### config.mk
export PLATFORM = asap7
export DESIGN_NAME = pc_sequencer
export DESIGN_NICKNAME = d
export VERILOG_FILES = /design/src/rtl/pc_sequencer.sv
export SDC_FILE = /design/constraint.sdc
export NUM_CORES = 1
export LEC_CHECK = 0
export ABC_CLOCK_PERIOD_IN_PS = 450
export BUFFER_PORTS_ARGS = -buffer_cell BUFx2_ASAP7_75t_R
export CAP_MARGIN = 20
export CELL_PAD_IN_SITES_DETAIL_PLACEMENT = 2
export CELL_PAD_IN_SITES_GLOBAL_PLACEMENT = 2
export CORE_UTILIZATION = 34
export CORNER = BC
export CTS_CLUSTER_SIZE = 14
export DETAILED_ROUTE_END_ITERATION = 12
export PLACE_DENSITY_LB_ADDON = 0.1
export SLEW_MARGIN = 20
export SYNTH_ARGS = -nofsm -noshare
export SYNTH_HDL_FRONTEND = slang
export SYNTH_SLANG_ARGS = --single-unit
### constraint.sdc
# times in ps, capacitances in fF
create_clock -name clk -period 450 [get_ports clk]
set_input_delay 90 -clock clk [delete_from_list [all_inputs] [get_ports clk]]
set_output_delay 90 -clock clk [all_outputs]
set_load 0.5 [all_outputs]
### src/rtl/pc_sequencer.sv
// Purpose : registered fetch PC with sequential / J / JAL / JR / BEQ / BNE redirect arbitration.
// Latency : a redirect presented with stall=0 appears on pc one cycle later.
// Backpressure: stall freezes pc. A redirect seen under stall is parked and applied on release.
//
// Ports:
//   clk, rst_n                  clock, asynchronous active-low reset
//   stall                       hazard hold. PC frozen; a pending redirect may still be captured or upgraded.
//   id_pc, jump, instr_index    ID-stage J/JAL
//   jr, jr_target               ID-stage JR with forwarded rs
//   ex_pc, branch_beq/bne, zero, br_imm   EX-stage resolved conditional branch
//   pc, pc_plus4                fetch PC (registered) and its successor (combinational)
//   flush_if, flush_id          kill strobes for IF/ID and ID/EX (combinational)
//   redirect_pending            a parked redirect waits for stall release
//   misalign                    JR target not word aligned (only with MISALIGN_TRAP_EN)
//
// Build option: define MISALIGN_TRAP_EN to send misaligned JRs to TRAP_PC and drive misalign.
module pc_sequencer #(
  parameter int          ADDR_W   = 32,
  parameter logic [31:0] RESET_PC = 32'h0000_0000,
  parameter logic [31:0] TRAP_PC  = 32'h0000_0080
) (
  input  logic              clk,
  input  logic              rst_n,
  input  logic              stall,
  input  logic [ADDR_W-1:0] id_pc,
  input  logic              jump,
  input  logic [25:0]       instr_index,
  input  logic              jr,
  input  logic [ADDR_W-1:0] jr_target,
  input  logic [ADDR_W-1:0] ex_pc,
  input  logic              branch_beq,
  input  logic              branch_bne,
  input  logic              zero,
  input  logic [31:0]       br_imm,
  output logic [ADDR_W-1:0] pc,
  output logic [ADDR_W-1:0] pc_plus4,
  output logic              flush_if,
  output logic              flush_id,
  output logic              redirect_pending,
  output logic              misalign
);

  typedef enum logic {
    RUN  = 1'b0,
    HOLD = 1'b1
  } state_t;

  // Priority classes: larger value wins. Branch kills two stages, ID redirects one.
  localparam logic [1:0] CLS_NONE = 2'd0;
  localparam logic [1:0] CLS_JUMP = 2'd1;
  localparam logic [1:0] CLS_JR   = 2'd2;
  localparam logic [1:0] CLS_BR   = 2'd3;

  localparam logic [ADDR_W-1:0] FOUR = ADDR_W'(4);

  state_t            state_q, state_d;
  logic [ADDR_W-1:0] pc_q, pc_d;
  logic [ADDR_W-1:0] pend_tgt_q, pend_tgt_d;
  logic [1:0]        pend_cls_q, pend_cls_d;

  // Target computation
  logic [31:0]       imm_sh;
  logic [ADDR_W-1:0] br_tgt;
  logic [ADDR_W-1:0] id_pc_p4;
  logic [ADDR_W-1:0] jmp_tgt;
  logic [ADDR_W-1:0] jr_tgt;
  logic              br_taken;
  logic              jr_mis;

  assign imm_sh   = {br_imm[29:0], 2'b00};
  assign br_tgt   = ex_pc + FOUR + imm_sh[ADDR_W-1:0];
  assign id_pc_p4 = id_pc + FOUR;
  assign jmp_tgt  = {id_pc_p4[ADDR_W-1:28], instr_index, 2'b00};

  // BEQ and BNE together is illegal encoding; suppress rather than guess.
  assign br_taken = ((branch_beq & zero) | (branch_bne & ~zero)) & ~(branch_beq & branch_bne);

`ifdef MISALIGN_TRAP_EN
  assign jr_mis = jr & (jr_target[1:0] != 2'b00);
  assign jr_tgt = jr_mis ? TRAP_PC[ADDR_W-1:0] : {jr_target[ADDR_W-1:2], 2'b00};
`else
  assign jr_mis = 1'b0;
  assign jr_tgt = {jr_target[ADDR_W-1:2], 2'b00};
`endif

  assign misalign = jr_mis;

  // Bits that are architecturally ignored in some configurations.
  logic unused_bits;
  assign unused_bits = ^{br_imm[31:30], id_pc_p4[27:0], jr_target[1:0], TRAP_PC};

  // Winning redirect this cycle
  logic [1:0]        req_cls;
  logic [ADDR_W-1:0] req_tgt;

  always_comb begin
    req_cls = CLS_NONE;
    req_tgt = '0;
    if (br_taken) begin
      req_cls = CLS_BR;
      req_tgt = br_tgt;
    end else if (jr) begin
      req_cls = CLS_JR;
      req_tgt = jr_tgt;
    end else if (jump) begin
      req_cls = CLS_JUMP;
      req_tgt = jmp_tgt;
    end
  end

  assign pc_plus4 = pc_q + FOUR;

  // Next-state and flush decision
  logic flush_if_c;
  logic flush_id_c;

  always_comb begin
    state_d    = state_q;
    pc_d       = pc_q;
    pend_tgt_d = pend_tgt_q;
    pend_cls_d = pend_cls_q;
    flush_if_c = 1'b0;
    flush_id_c = 1'b0;
    case (state_q)
      RUN: begin
        if (!stall) begin
          if (req_cls != CLS_NONE) begin
            pc_d       = req_tgt;
            flush_if_c = 1'b1;
            flush_id_c = (req_cls == CLS_BR);
          end else begin
            pc_d = pc_plus4;
          end
        end else if (req_cls != CLS_NONE) begin
          pend_tgt_d = req_tgt;
          pend_cls_d = req_cls;
          state_d    = HOLD;
        end
      end
      HOLD: begin
        if (stall) begin
          // Only a strictly older (higher-priority) redirect can replace the parked one.
          if (req_cls > pend_cls_q) begin
            pend_tgt_d = req_tgt;
            pend_cls_d = req_cls;
          end
        end else begin
          // Redirect inputs on the release cycle come from the wrong path.
          pc_d       = pend_tgt_q;
          flush_if_c = 1'b1;
          flush_id_c = (pend_cls_q == CLS_BR);
          pend_cls_d = CLS_NONE;
          state_d    = RUN;
        end
      end
      default: begin
        state_d = RUN;
      end
    endcase
  end

  always_ff @(posedge clk or negedge rst_n) begin
    if (!rst_n) begin
      state_q    <= RUN;
      pc_q       <= RESET_PC[ADDR_W-1:0];
      pend_tgt_q <= '0;
      pend_cls_q <= CLS_NONE;
    end else begin
      state_q    <= state_d;
      pc_q       <= pc_d;
      pend_tgt_q <= pend_tgt_d;
      pend_cls_q <= pend_cls_d;
    end
  end

  assign pc               = pc_q;
  assign flush_if         = flush_if_c;
  assign flush_id         = flush_id_c;
  assign redirect_pending = (state_q == HOLD);

endmodule

==> metrics.csv, run 1 <==
stage,metric,value,unit
floorplanning,dieWidth,20.1,µm
setup_path,start_kind,register,
cts,cts_tree,done,
timing,layout_setup_ws,8.54,ps
grt,grt_overflow_total,0,
cts,cts_made_buffers,9,
timing,finalSetupViolations,0,
synthesis,yosys.area.top_type_share,0.228,
setup_path,crit_type,register to output pin,
drt,viasPerCell,7.42,
timing,fin_crit,441,ps
drt,wl_m2,1430,µm
grt,grt_pass1_wl,5090,µm
pwr,p_leak,81.9,nW
drt,avgRoutedWirePerCell,2.55,µm
timing,skew,3.81,ps
cts,clk_pin_slew,19,ps
drt,wl_m4,198,µm
synthesis,netlist_area,112,µm²
placement,gp_congestion,0.561,
setup_path,r2r-start,pc[4]$_DFFE_PN0P_,
floorplanning,die_height,20.1,µm
floorplanning,core,321,µm²
layout,finish.net_count,1329,
pwr,pwr-share-clk,0.176,
pwr,power.internal,0.677,mW
worst_hold_path,worstHoldPathType,register to register,
setup_path,r2r_setup_slack,112,ps
worst_hold_path,hold_depth,1,
timing,slew_headroom,0.634,
floorplanning,row_count,66,
pwr,swShare,0.366,
layout,drive_gt1_frac,0.480,
pwr,switching_power,0.391,mW
setup_path,crit_path_max_incr_delay,47,ps
synthesis,synth-seq-cells,67,
setup_path,end_kind,output pin,
floorplanning,num_io_pins,230,
setup_path,cp_num_cells,8,
setup_path,cp-endpoint,pc_plus4[31],
drt,m3_length,1540,µm
timing,hold_viol,0,
synthesis,yosysWarningCount,1,
placement,hpwlAfterDp,2680,µm
grt,grtUsagem4,0.0185,
timing,tns,0,ps
synthesis,ys_types,43,
setup_path,path_max_fanout,4,
placement,dpl_worst_slack,27.6,ps
pwr,powerDensity,7920,nW/µm²
pwr,ir_drop,1.87,mV
drt,drcViolationCount,0,
pwr,p_seq_frac,0.283,
setup_path,crit_family,simple AND/OR/NAND/NOR gates,
timing,max_freq,2.27,GHz
setup_path,ff2ff_path_depth,10,
setup_path,crit_start,pc[4]$_DFFE_PN0P_,
cts,clk_latency,48,ps
drt,drt_first_pass_iters,4,
grt,grt_use_total,0.0981,
pwr,p_comb_frac,0.540,
setup_path,cp_slowest_cell,DFFASRHQNx1,
floorplanning,start_util,0.347,
setup_path,timing.rr.end,pc[28]$_DFFE_PN0P_,
timing,rsz0062_at_grt,no,
grt,use_m3,0.190,
setup_path,critPathMostFrequentCell,OR5x1,
grt,grt_pass1_vias,9363,
timing,finalMaxSlewViolations,0,
synthesis,synth.area.top_cells,"DFFASRHQNx1 (23%), XNOR2x2 (10%), AND2x2 (6.3%)",
setup_path,crit_path_cell_trace,OR5x1 > OR5x1 > OR4x2 > OR5x1 > OR5x1 > OR3x1 > XNOR2x2 > BUFx2,
drt,drt_iter0_drc,207,
flow_run,drv_cap,0,
grt,grt.busiest_layer,M2,
synthesis,syn-instance-count,898,
grt,gr-usage-m2,0.236,
timing,period_share,0.981,
cts,clk_path_buf_depth,2,
outcome,status,"complete, no violations",
placement,port-buffer-count,222,
drt,ant_nets,0,
synthesis,synth_largest_area_cell,DFFASRHQNx1,
layout,area_growth_syn_to_layout,21.0,%
synthesis,syn_avg_cell_area,0.124,µm²
drt,wirelength,3330,µm
setup_path,required,360,ps
cts,cts_root_buffer,BUFx4,
setup_path,path_buf_inv,1,
timing,worst_slew_pin_slew,117,ps
drt,vias,9666,
synthesis,ys_seq_area_frac,0.228,
floorplanning,dieArea,404,µm²
cts,cts_max_level,3,
grt,grt_max_degree,68,
setup_path,critPathArrivalTime,351,ps
cts,cts.sinks,67,
layout,n_antenna_cell,0,
==> metal layers <==
layer	vias up	share of wire
M1	3668	-
M2	5388	0.43
M3	460	0.46
M4	150	0.059
M5	0	0.050
M6	0	0
M7	-	0
==> flip-flops by register name, summed over array words and instances (netlist names) <==
signal and count:
redirect_pending 1, pc 32, pend_tgt_q 32, pend_cls_q 2
==> worst reg2reg max path: cells and delay by family, from the launching register on <==
kind                      cells  stage delay (ps)
buffers and inverters         1               16
xor gates and xnor gates      1               23
and+or+nand+nor               6              202
AOI/OAI and AO/OA             2               37
DFF                           1               47
==> power groups by stage <==
| stage | clock (mW) | combinational [mW] | sequential (mW) |
|---|---|---|---|
| after global routing | 0.197 | 0.606 | 0.306 |
| after floorplan | 0 | 0.432 | 0.302 |
| after global placement | 0 | 0.574 | 0.307 |
| after CTS | 0.190 | 0.578 | 0.303 |
| final | 0.188 | 0.577 | 0.303 |
| after detailed placement | 0 | 0.577 | 0.308 |
==> layout by cell type (no fill, tap or decap), drive strengths merged, types with 7 or more instances in the layout <==
| cell type | n |
|---|---|
| AND2 | 80 |
| AND3 | 54 |
| AND4 | 17 |
| AO21 | 70 |
| AO22 | 16 |
| AO221 | 34 |
| AO32 | 15 |
| AOI21 | 14 |
| AOI22 | 7 |
| BUF | 254 |
| DFFASRHQN | 67 |
| INV | 81 |
| MAJ | 18 |
| NAND2 | 67 |
| NOR2 | 19 |
| OA21 | 55 |
| OA211 | 12 |
| OAI21 | 12 |
| OR2 | 11 |
| OR3 | 37 |
| OR4 | 16 |
| TIEHI | 67 |
| XNOR2 | 70 |
| XOR2 | 39 |
==> logic make-up (layout without fill, tap and decap cells) <==
group / after synthesis / after routing / synth area share
other: 2 / 68 / 0.000785
AOI/OAI and AO/OA: 254 / 254 / 0.264
adders and majority gates: 19 / 19 / 0.0230
xor gates and xnor gates: 109 / 109 / 0.157
buffers and inverters: 128 / 335 / 0.0633
DFF: 67 / 67 / 0.228
and+or+nand+nor: 319 / 319 / 0.264
==> how the worst min path moves through the flow <==
| stage | endpoint | slack, ps | startpoint |
|---|---|---|---|
| after floorplan | pend_tgt_q[19]$_DFFE_PN0P_ | 37 | pend_tgt_q[19]$_DFFE_PN0P_ |
| after global placement | pend_tgt_q[19]$_DFFE_PN0P_ | 38 | pend_tgt_q[19]$_DFFE_PN0P_ |
| after detailed placement | pend_tgt_q[21]$_DFFE_PN0P_ | 38 | pend_tgt_q[21]$_DFFE_PN0P_ |
| after CTS | pend_tgt_q[21]$_DFFE_PN0P_ | 39 | pend_tgt_q[21]$_DFFE_PN0P_ |
| after global routing | pc[31]$_DFFE_PN0P_ | 38 | rst_n |
| final | pend_tgt_q[21]$_DFFE_PN0P_ | 39 | pend_tgt_q[21]$_DFFE_PN0P_ |
==> stage by stage <==
step	cells	hold WS, ps	cell area (µm²)	power (mW)	util
floorplan	964	37.0	114	0.734	-
global placement	1280	38.0	132	0.881	0.410
detailed placement	1280	38.3	132	0.885	0.410
CTS	1300	38.5	134	1.07	0.417
global route	1303	37.6	135	1.11	0.420
finish	1303	38.5	135	1.07	0.420
==> final cells by class <==
cell class | instances | area [µm²]
clock inverter | 2 | 0.175
sequential | 67 | 25.4
timing repair buffer | 240 | 18.3
inverter | 79 | 3.46
clock buffer | 14 | 1.81
tie | 68 | 2.97
multi-input combinational | 701 | 79.0
tap | 132 | 3.85
fill | 2167 | 186
==> synth_stat cells <==
master and number:
MAJx2 18, AND3x1 54, OR2x4 1, OR5x1 6
OA21x2 55, AO221x1 34, NOR2x1 19, FAx1 1
AO33x2 1, DFFASRHQNx1 67, BUFx2 47, OR4x2 1
OR2x2 10, AOI21x1 14, AND4x1 17, AO32x1 15
OA211x2 12, XOR2x2 39, BUFx3 2, TIELOx1 1
AO31x2 4, OAI22x1 1, OA22x2 3, OA31x2 1
TIEHIx1 1, XNOR2x2 70, AO22x1 16, AND2x2 80
AO222x2 6, INVx1 79, AOI211x1 1, OR4x1 15
AOI22x1 7, OR3x4 3, OAI21x1 12, OA33x2 1
NAND2x1 67, NOR3x1 3, AO211x2 1, AND5x1 4
AO21x1 70, NAND3x1 5, OR3x1 34
==> repair_timing <==
item                                    4_1_cts  5_1_grt
gates resized for setup                       0        0
setup buffers                                 4        1
pin swaps                                     3        0
endpoints found under the setup margin        5        1
hold buffers                                  0        0
Note: power is estimated with default switching activity, not from simulation.
==> inputs of run 2 (changes only) <==
--- a/config.mk
+++ b/config.mk
@@ -8,7 +8,7 @@
 export ABC_CLOCK_PERIOD_IN_PS = 450
 export BUFFER_PORTS_ARGS = -buffer_cell BUFx2_ASAP7_75t_R
 export CAP_MARGIN = 20
-export CELL_PAD_IN_SITES_DETAIL_PLACEMENT = 2
+export CELL_PAD_IN_SITES_DETAIL_PLACEMENT = 1
 export CELL_PAD_IN_SITES_GLOBAL_PLACEMENT = 2
 export CORE_UTILIZATION = 34
 export CORNER = BC
==> metrics.csv, run 2 (synthesized netlist as in run 1, its figures left out) <==
stage,metric,value,unit,change
cts,cts.sinks,67,,unchanged
floorplanning,die_height,20.1,µm,unchanged
flow_run,drv_cap,0,,unchanged
timing,worst_slew_pin_slew,120,ps,was 117 ps
setup_path,crit_path_max_incr_delay,54,ps,was 47 ps
cts,cts_made_buffers,9,,unchanged
cts,cts_tree,done,,unchanged
floorplanning,dieArea,404,µm²,unchanged
drt,viasPerCell,7.33,,was 7.42
drt,drt_iter0_drc,185,,was 207
drt,drt_first_pass_iters,3,,was 4
floorplanning,core,321,µm²,unchanged
placement,port-buffer-count,222,,unchanged
cts,clk_pin_slew,17,ps,was 19 ps
timing,max_freq,2.28,GHz,was 2.27 GHz
setup_path,r2r_setup_slack,115,ps,was 112 ps
setup_path,timing.rr.end,pc[28]$_DFFE_PN0P_,,unchanged
timing,finalSetupViolations,0,,unchanged
cts,clk_path_buf_depth,2,,unchanged
grt,grt_pass1_vias,9056,,was 9363
setup_path,start_kind,register,,unchanged
setup_path,critPathMostFrequentCell,OR5x1,,unchanged
setup_path,crit_type,register to output pin,,unchanged
setup_path,path_max_fanout,4,,unchanged
pwr,powerDensity,7870,nW/µm²,was 7920 nW/µm²
placement,gp_congestion,0.561,,unchanged
timing,rsz0062_at_grt,no,,unchanged
placement,hpwlAfterDp,2600,µm,was 2680 µm
setup_path,required,360,ps,about the same
worst_hold_path,worstHoldPathType,input pin to asynchronous set/reset pin,,was register to register
layout,finish.net_count,1328,,was 1329
layout,final_cells,1302,,was 1303
floorplanning,start_util,0.347,,unchanged
cts,cts.hold.buffers_added,0,,unchanged
grt,grt_pass1_wl,4870,µm,was 5090 µm
setup_path,end_kind,output pin,,unchanged
pwr,ir_drop,2.14,mV,was 1.87 mV
timing,period_share,0.973,,was 0.981
grt,grt_use_total,0.0943,,was 0.0981
setup_path,cp_slowest_cell,DFFASRHQNx1,,unchanged
timing,tns,0,ps,unchanged
timing,finalMaxSlewViolations,0,,unchanged
setup_path,crit_path_cell_trace,OR5x1 > OR3x1 > OR4x2 > OR5x1 > OR5x1 > OR3x1 > XNOR2x2 > BUFx2,,was OR5x1 > OR5x1 > OR4x2 > OR5x1 > OR5x1 > OR3x1 > XNOR2x2 > BUFx2
setup_path,crit_family,simple AND/OR/NAND/NOR gates,,unchanged
setup_path,path_buf_inv,1,,unchanged
cts,cts_max_level,3,,unchanged
timing,fin_crit,438,ps,was 441 ps
drt,vias,9545,,was 9666
drt,drcViolationCount,0,,unchanged
timing,slew_headroom,0.625,,was 0.634
drt,ant_nets,0,,unchanged
setup_path,cp_num_cells,8,,unchanged
setup_path,crit_start,pc[13]$_DFFE_PN0P_,,was pc[4]$_DFFE_PN0P_
layout,layout_commonest_cell,BUFx2,,unchanged
timing,layout_setup_ws,12.0,ps,was 8.54 ps
drt,wl_m4,187,µm,was 198 µm
timing,skew,3.23,ps,was 3.81 ps
grt,grt_max_degree,68,,unchanged
layout,n_antenna_cell,0,,unchanged
layout,drive_gt1_frac,0.479,,was 0.480
pwr,p_leak,81.7,nW,was 81.9 nW
grt,grt_overflow_total,0,,unchanged
timing,hold_viol,0,,unchanged
floorplanning,row_count,66,,unchanged
setup_path,critPathArrivalTime,348,ps,was 351 ps
layout,area_growth_syn_to_layout,20.9,%,was 21.0%
floorplanning,num_io_pins,230,,unchanged
drt,avgRoutedWirePerCell,2.49,µm,was 2.55 µm
outcome,status,"complete, no violations",,unchanged
placement,dpl_worst_slack,27.5,ps,was 27.6 ps
drt,m3_length,1460,µm,was 1540 µm
cts,cts_root_buffer,BUFx4,,unchanged
timing,hold_ws,38.2,ps,was 38.5 ps
placement,dp_cells,1280,,unchanged
layout,utilization,0.419,,was 0.420
setup_path,cp-endpoint,pc_plus4[31],,unchanged
drt,wirelength,3240,µm,was 3330 µm
setup_path,ff2ff_path_depth,10,,unchanged
layout,final_cell_mix,"BUFx2 (225), AND2x2 (80), INVx1 (79)",,"was BUFx2 (223), AND2x2 (80), INVx1 (79)"
drt,wl_m2,1420,µm,was 1430 µm
cts,clk_latency,47,ps,was 48 ps
floorplanning,dieWidth,20.1,µm,unchanged
setup_path,r2r-start,pc[13]$_DFFE_PN0P_,,was pc[4]$_DFFE_PN0P_
run 2: how the worst min path moves through the flow:
stage | slack [ps] | end | start
after CTS | 38 | pend_tgt_q[19]$_DFFE_PN0P_ | pend_tgt_q[19]$_DFFE_PN0P_
final | 38 | pc[31]$_DFFE_PN0P_ | rst_n
after global placement | 38 | pend_tgt_q[19]$_DFFE_PN0P_ | pend_tgt_q[19]$_DFFE_PN0P_
after floorplan | 37 | pend_tgt_q[19]$_DFFE_PN0P_ | pend_tgt_q[19]$_DFFE_PN0P_
after global routing | 36 | pc[31]$_DFFE_PN0P_ | rst_n
after detailed placement | 38 | pend_tgt_q[19]$_DFFE_PN0P_ | pend_tgt_q[19]$_DFFE_PN0P_
run 2: per-stage QoR:
step | power (mW) | area, µm²
finish | 1.06 | 135
global route | 1.10 | 135
CTS | 1.07 | 134
detailed placement | 0.883 | 132
global placement | 0.881 | 132
floorplan | 0.734 | 114
run 2: per-layer routing:
metal | part of all wire | global-route usage | vias to the layer above
M2 | 0.44 | 0.229 | 5277
M1 | - | - | 3666
M6 | 0 | 0 | 0
M5 | 0.052 | 0.0334 | 0
M7 | 0 | 0 | -
M4 | 0.058 | 0.0187 | 149
M3 | 0.45 | 0.179 | 453
run 2: what timing repair did:
action	in CTS	in global routing
setup buffers	4	0
setup endpoints to repair	5	0
gates resized for setup	0	0
run 2: layout make-up:
class / count / area, µm²
clock buffer: 16 / 1.95
fill: 2190 / 187
inverter: 79 / 3.46
multi-input combinational: 701 / 79.0
sequential: 67 / 25.4
tap: 132 / 3.85
tie: 68 / 2.97
timing repair buffer: 239 / 18.2
run 2: report_power, final:
group,switching (mW),internal (mW)
Clock,0.0792,0.106
Sequential,0.0424,0.260
Combinational,0.259,0.314
==> inputs of run 3 (changes only) <==
--- a/config.mk
+++ b/config.mk
@@ -6,14 +6,14 @@
 export NUM_CORES = 1
 export LEC_CHECK = 0
 export ABC_CLOCK_PERIOD_IN_PS = 450
-export BUFFER_PORTS_ARGS = -buffer_cell BUFx2_ASAP7_75t_R
 export CAP_MARGIN = 20
 export CELL_PAD_IN_SITES_DETAIL_PLACEMENT = 1
 export CELL_PAD_IN_SITES_GLOBAL_PLACEMENT = 2
-export CORE_UTILIZATION = 34
+export CORE_UTILIZATION = 40
 export CORNER = BC
 export CTS_CLUSTER_SIZE = 14
 export DETAILED_ROUTE_END_ITERATION = 12
+export DONT_BUFFER_PORTS = 1
 export PLACE_DENSITY_LB_ADDON = 0.1
 export SLEW_MARGIN = 20
 export SYNTH_ARGS = -nofsm -noshare
==> metrics.csv, run 3 (synthesized netlist as in run 1, its figures left out) <==
stage,metric,value,unit,change
outcome,status,"complete, no violations",,unchanged
layout,finish.net_count,1099,,was 1328
grt,grt_use_total,0.102,,was 0.0943
drt,vias,8822,,was 9545
placement,dpl_worst_slack,29.3,ps,was 27.5 ps
pwr,ir_drop,3.50,mV,was 2.14 mV
placement,dp_cells,1044,,was 1280
floorplanning,die_height,18.7,µm,was 20.1 µm
drt,drcViolationCount,0,,unchanged
cts,cts_root_buffer,BUFx4,,unchanged
setup_path,crit_path_cell_trace,OR5x1 > OR5x1 > OR4x2 > OR5x1 > OR5x1 > OR3x1 > XNOR2x2,,was OR5x1 > OR3x1 > OR4x2 > OR5x1 > OR5x1 > OR3x1 > XNOR2x2 > BUFx2
grt,grt_pass1_vias,8488,,was 9056
setup_path,crit_family,simple AND/OR/NAND/NOR gates,,unchanged
setup_path,ff2ff_path_depth,9,,was 10
drt,drt_first_pass_iters,4,,was 3
flow_run,drv_cap,0,,unchanged
cts,cts_made_buffers,9,,unchanged
cts,cts.sinks,67,,unchanged
pwr,p_leak,71.0,nW,was 81.7 nW
drt,wl_m2,1210,µm,was 1420 µm
layout,layout_commonest_cell,AND2x2,,was BUFx2
setup_path,path_max_fanout,4,,unchanged
setup_path,cp_slowest_cell,DFFASRHQNx1,,unchanged
worst_hold_path,worstHoldPathType,input pin to asynchronous set/reset pin,,unchanged
drt,ant_nets,0,,unchanged
pwr,swShare,0.359,,about the same
timing,tns,0,ps,unchanged
placement,gp_congestion,0.555,,was 0.561
timing,layout_setup_ws,9.70,ps,was 12.0 ps
drt,wl_m4,281,µm,was 187 µm
pwr,switching_power,0.348,mW,was 0.381 mW
setup_path,end_kind,output pin,,unchanged
drt,viasPerCell,8.30,,was 7.33
timing,hold_viol,0,,unchanged
drt,wirelength,3060,µm,was 3240 µm
cts,cts_max_level,3,,unchanged
timing,fin_crit,440,ps,was 438 ps
pwr,pwr-share-clk,0.200,,was 0.174
cts,clk_latency,48,ps,was 47 ps
layout,fill_cells,1785,,was 2190
pwr,powerDensity,8260,nW/µm²,was 7870 nW/µm²
pwr,p_seq_frac,0.312,,was 0.285
setup_path,required,360,ps,about the same
layout,area_growth_syn_to_layout,5.24,%,was 20.9%
placement,hpwlAfterDp,2420,µm,was 2600 µm
drt,drt_iter0_drc,255,,was 185
timing,finalSetupViolations,0,,unchanged
floorplanning,dieArea,350,µm²,was 404 µm²
grt,grt_pass1_wl,4530,µm,was 4870 µm
timing,period_share,0.978,,was 0.973
floorplanning,core,274,µm²,was 321 µm²
grt,grt_max_degree,68,,unchanged
floorplanning,row_count,61,,was 66
timing,skew,3.76,ps,was 3.23 ps
setup_path,path_buf_inv,0,,was 1
layout,final_cells,1063,,was 1302
cts,clk_path_buf_depth,2,,unchanged
cts,cts.hold.buffers_added,0,,unchanged
layout,drive_gt1_frac,0.353,,was 0.479
timing,finalMaxSlewViolations,0,,unchanged
setup_path,crit_type,register to output pin,,unchanged
setup_path,crit_path_max_incr_delay,46,ps,was 54 ps
drt,avgRoutedWirePerCell,2.88,µm,was 2.49 µm
floorplanning,num_io_pins,230,,unchanged
cts,clk_pin_slew,19,ps,was 17 ps
layout,n_antenna_cell,0,,unchanged
setup_path,critPathMostFrequentCell,OR5x1,,unchanged
timing,worst_slew_pin_slew,115,ps,was 120 ps
floorplanning,start_util,0.407,,was 0.347
timing,max_freq,2.27,GHz,was 2.28 GHz
floorplanning,dieWidth,18.7,µm,was 20.1 µm
setup_path,start_kind,register,,unchanged
layout,final_cell_mix,"AND2x2 (80), INVx1 (79), XNOR2x2 (70), AO21x1 (70)",,"was BUFx2 (225), AND2x2 (80), INVx1 (79)"
setup_path,critPathArrivalTime,350,ps,was 348 ps
pwr,power.internal,0.621,mW,was 0.680 mW
pwr,p_comb_frac,0.487,,was 0.541
timing,rsz0062_at_grt,no,,unchanged
placement,port-buffer-count,0,,was 222
drt,m3_length,1420,µm,was 1460 µm
timing,slew_headroom,0.639,,was 0.625
grt,grt_overflow_total,0,,unchanged
setup_path,cp_num_cells,7,,was 8
cts,cts_tree,done,,unchanged
==> run 3: power groups by stage <==
stage	sequential, mW	combinational [mW]	clock [mW]
6_report	0.303	0.472	0.194
4_1_cts	0.303	0.475	0.194
2_1_floorplan	0.302	0.432	0
3_3_place_gp	0.307	0.468	0
5_1_grt	0.306	0.494	0.201
3_5_place_dp	0.308	0.472	0
==> run 3: area by class of cell <==
class | count | area, µm² | share of cell area
inverter | 79 | 3.46 | 0.0294
tie | 68 | 2.97 | 0.0253
multi-input combinational | 701 | 79.0 | 0.673
timing repair buffer | 10 | 0.933 | 0.00795
clock inverter | 2 | 0.160 | 0.00137
tap | 122 | 3.56 | 0.0303
sequential | 67 | 25.4 | 0.216
clock buffer | 14 | 1.91 | 0.0163
==> run 3: repair_timing <==
action | in CTS | in global routing
setup endpoints to repair | 4 | 2
pin swaps | 2 | 2
gates resized for setup | 0 | 0
setup buffers | 2 | 1
==> run 3: path summary, 6_finish.rpt <==
path                                               to                        from  slack (ps)
min in group clk           pend_tgt_q[21]$_DFFE_PN0P_  pend_tgt_q[21]$_DFFE_PN0P_          39
max in group asynchronous          pc[13]$_DFFE_PN0P_                       rst_n         389
hold / removal             pend_tgt_q[31]$_DFFE_PN0P_                       rst_n          24
setup / recovery                         pc_plus4[31]           pc[4]$_DFFE_PN0P_          10
hold reg to reg            pend_tgt_q[21]$_DFFE_PN0P_  pend_tgt_q[21]$_DFFE_PN0P_          39
setup reg to reg                   pc[31]$_DFFE_PN0P_           pc[4]$_DFFE_PN0P_         103
==> run 3: routing by layer <==
layer | vias to the layer above | share of wire | global-route usage
M4 | 160 | 0.092 | 0.0298
M5 | 0 | 0.053 | 0.0302
M7 | - | 0 | 0
M2 | 4870 | 0.39 | 0.237
M3 | 584 | 0.46 | 0.204
M6 | 0 | 0 | 0
M1 | 3208 | - | -
==> run 3: stage by stage <==
step	power [mW]	cell area [µm²]	util	hold WS [ps]
6_report	0.969	117	0.428	23.5
5_1_grt	1.00	117	0.428	19.9
4_1_cts	0.972	117	0.428	22.5
3_5_place_dp	0.780	115	0.420	38.2
3_3_place_gp	0.775	115	0.420	37.9
2_1_floorplan	0.734	114	-	37.0
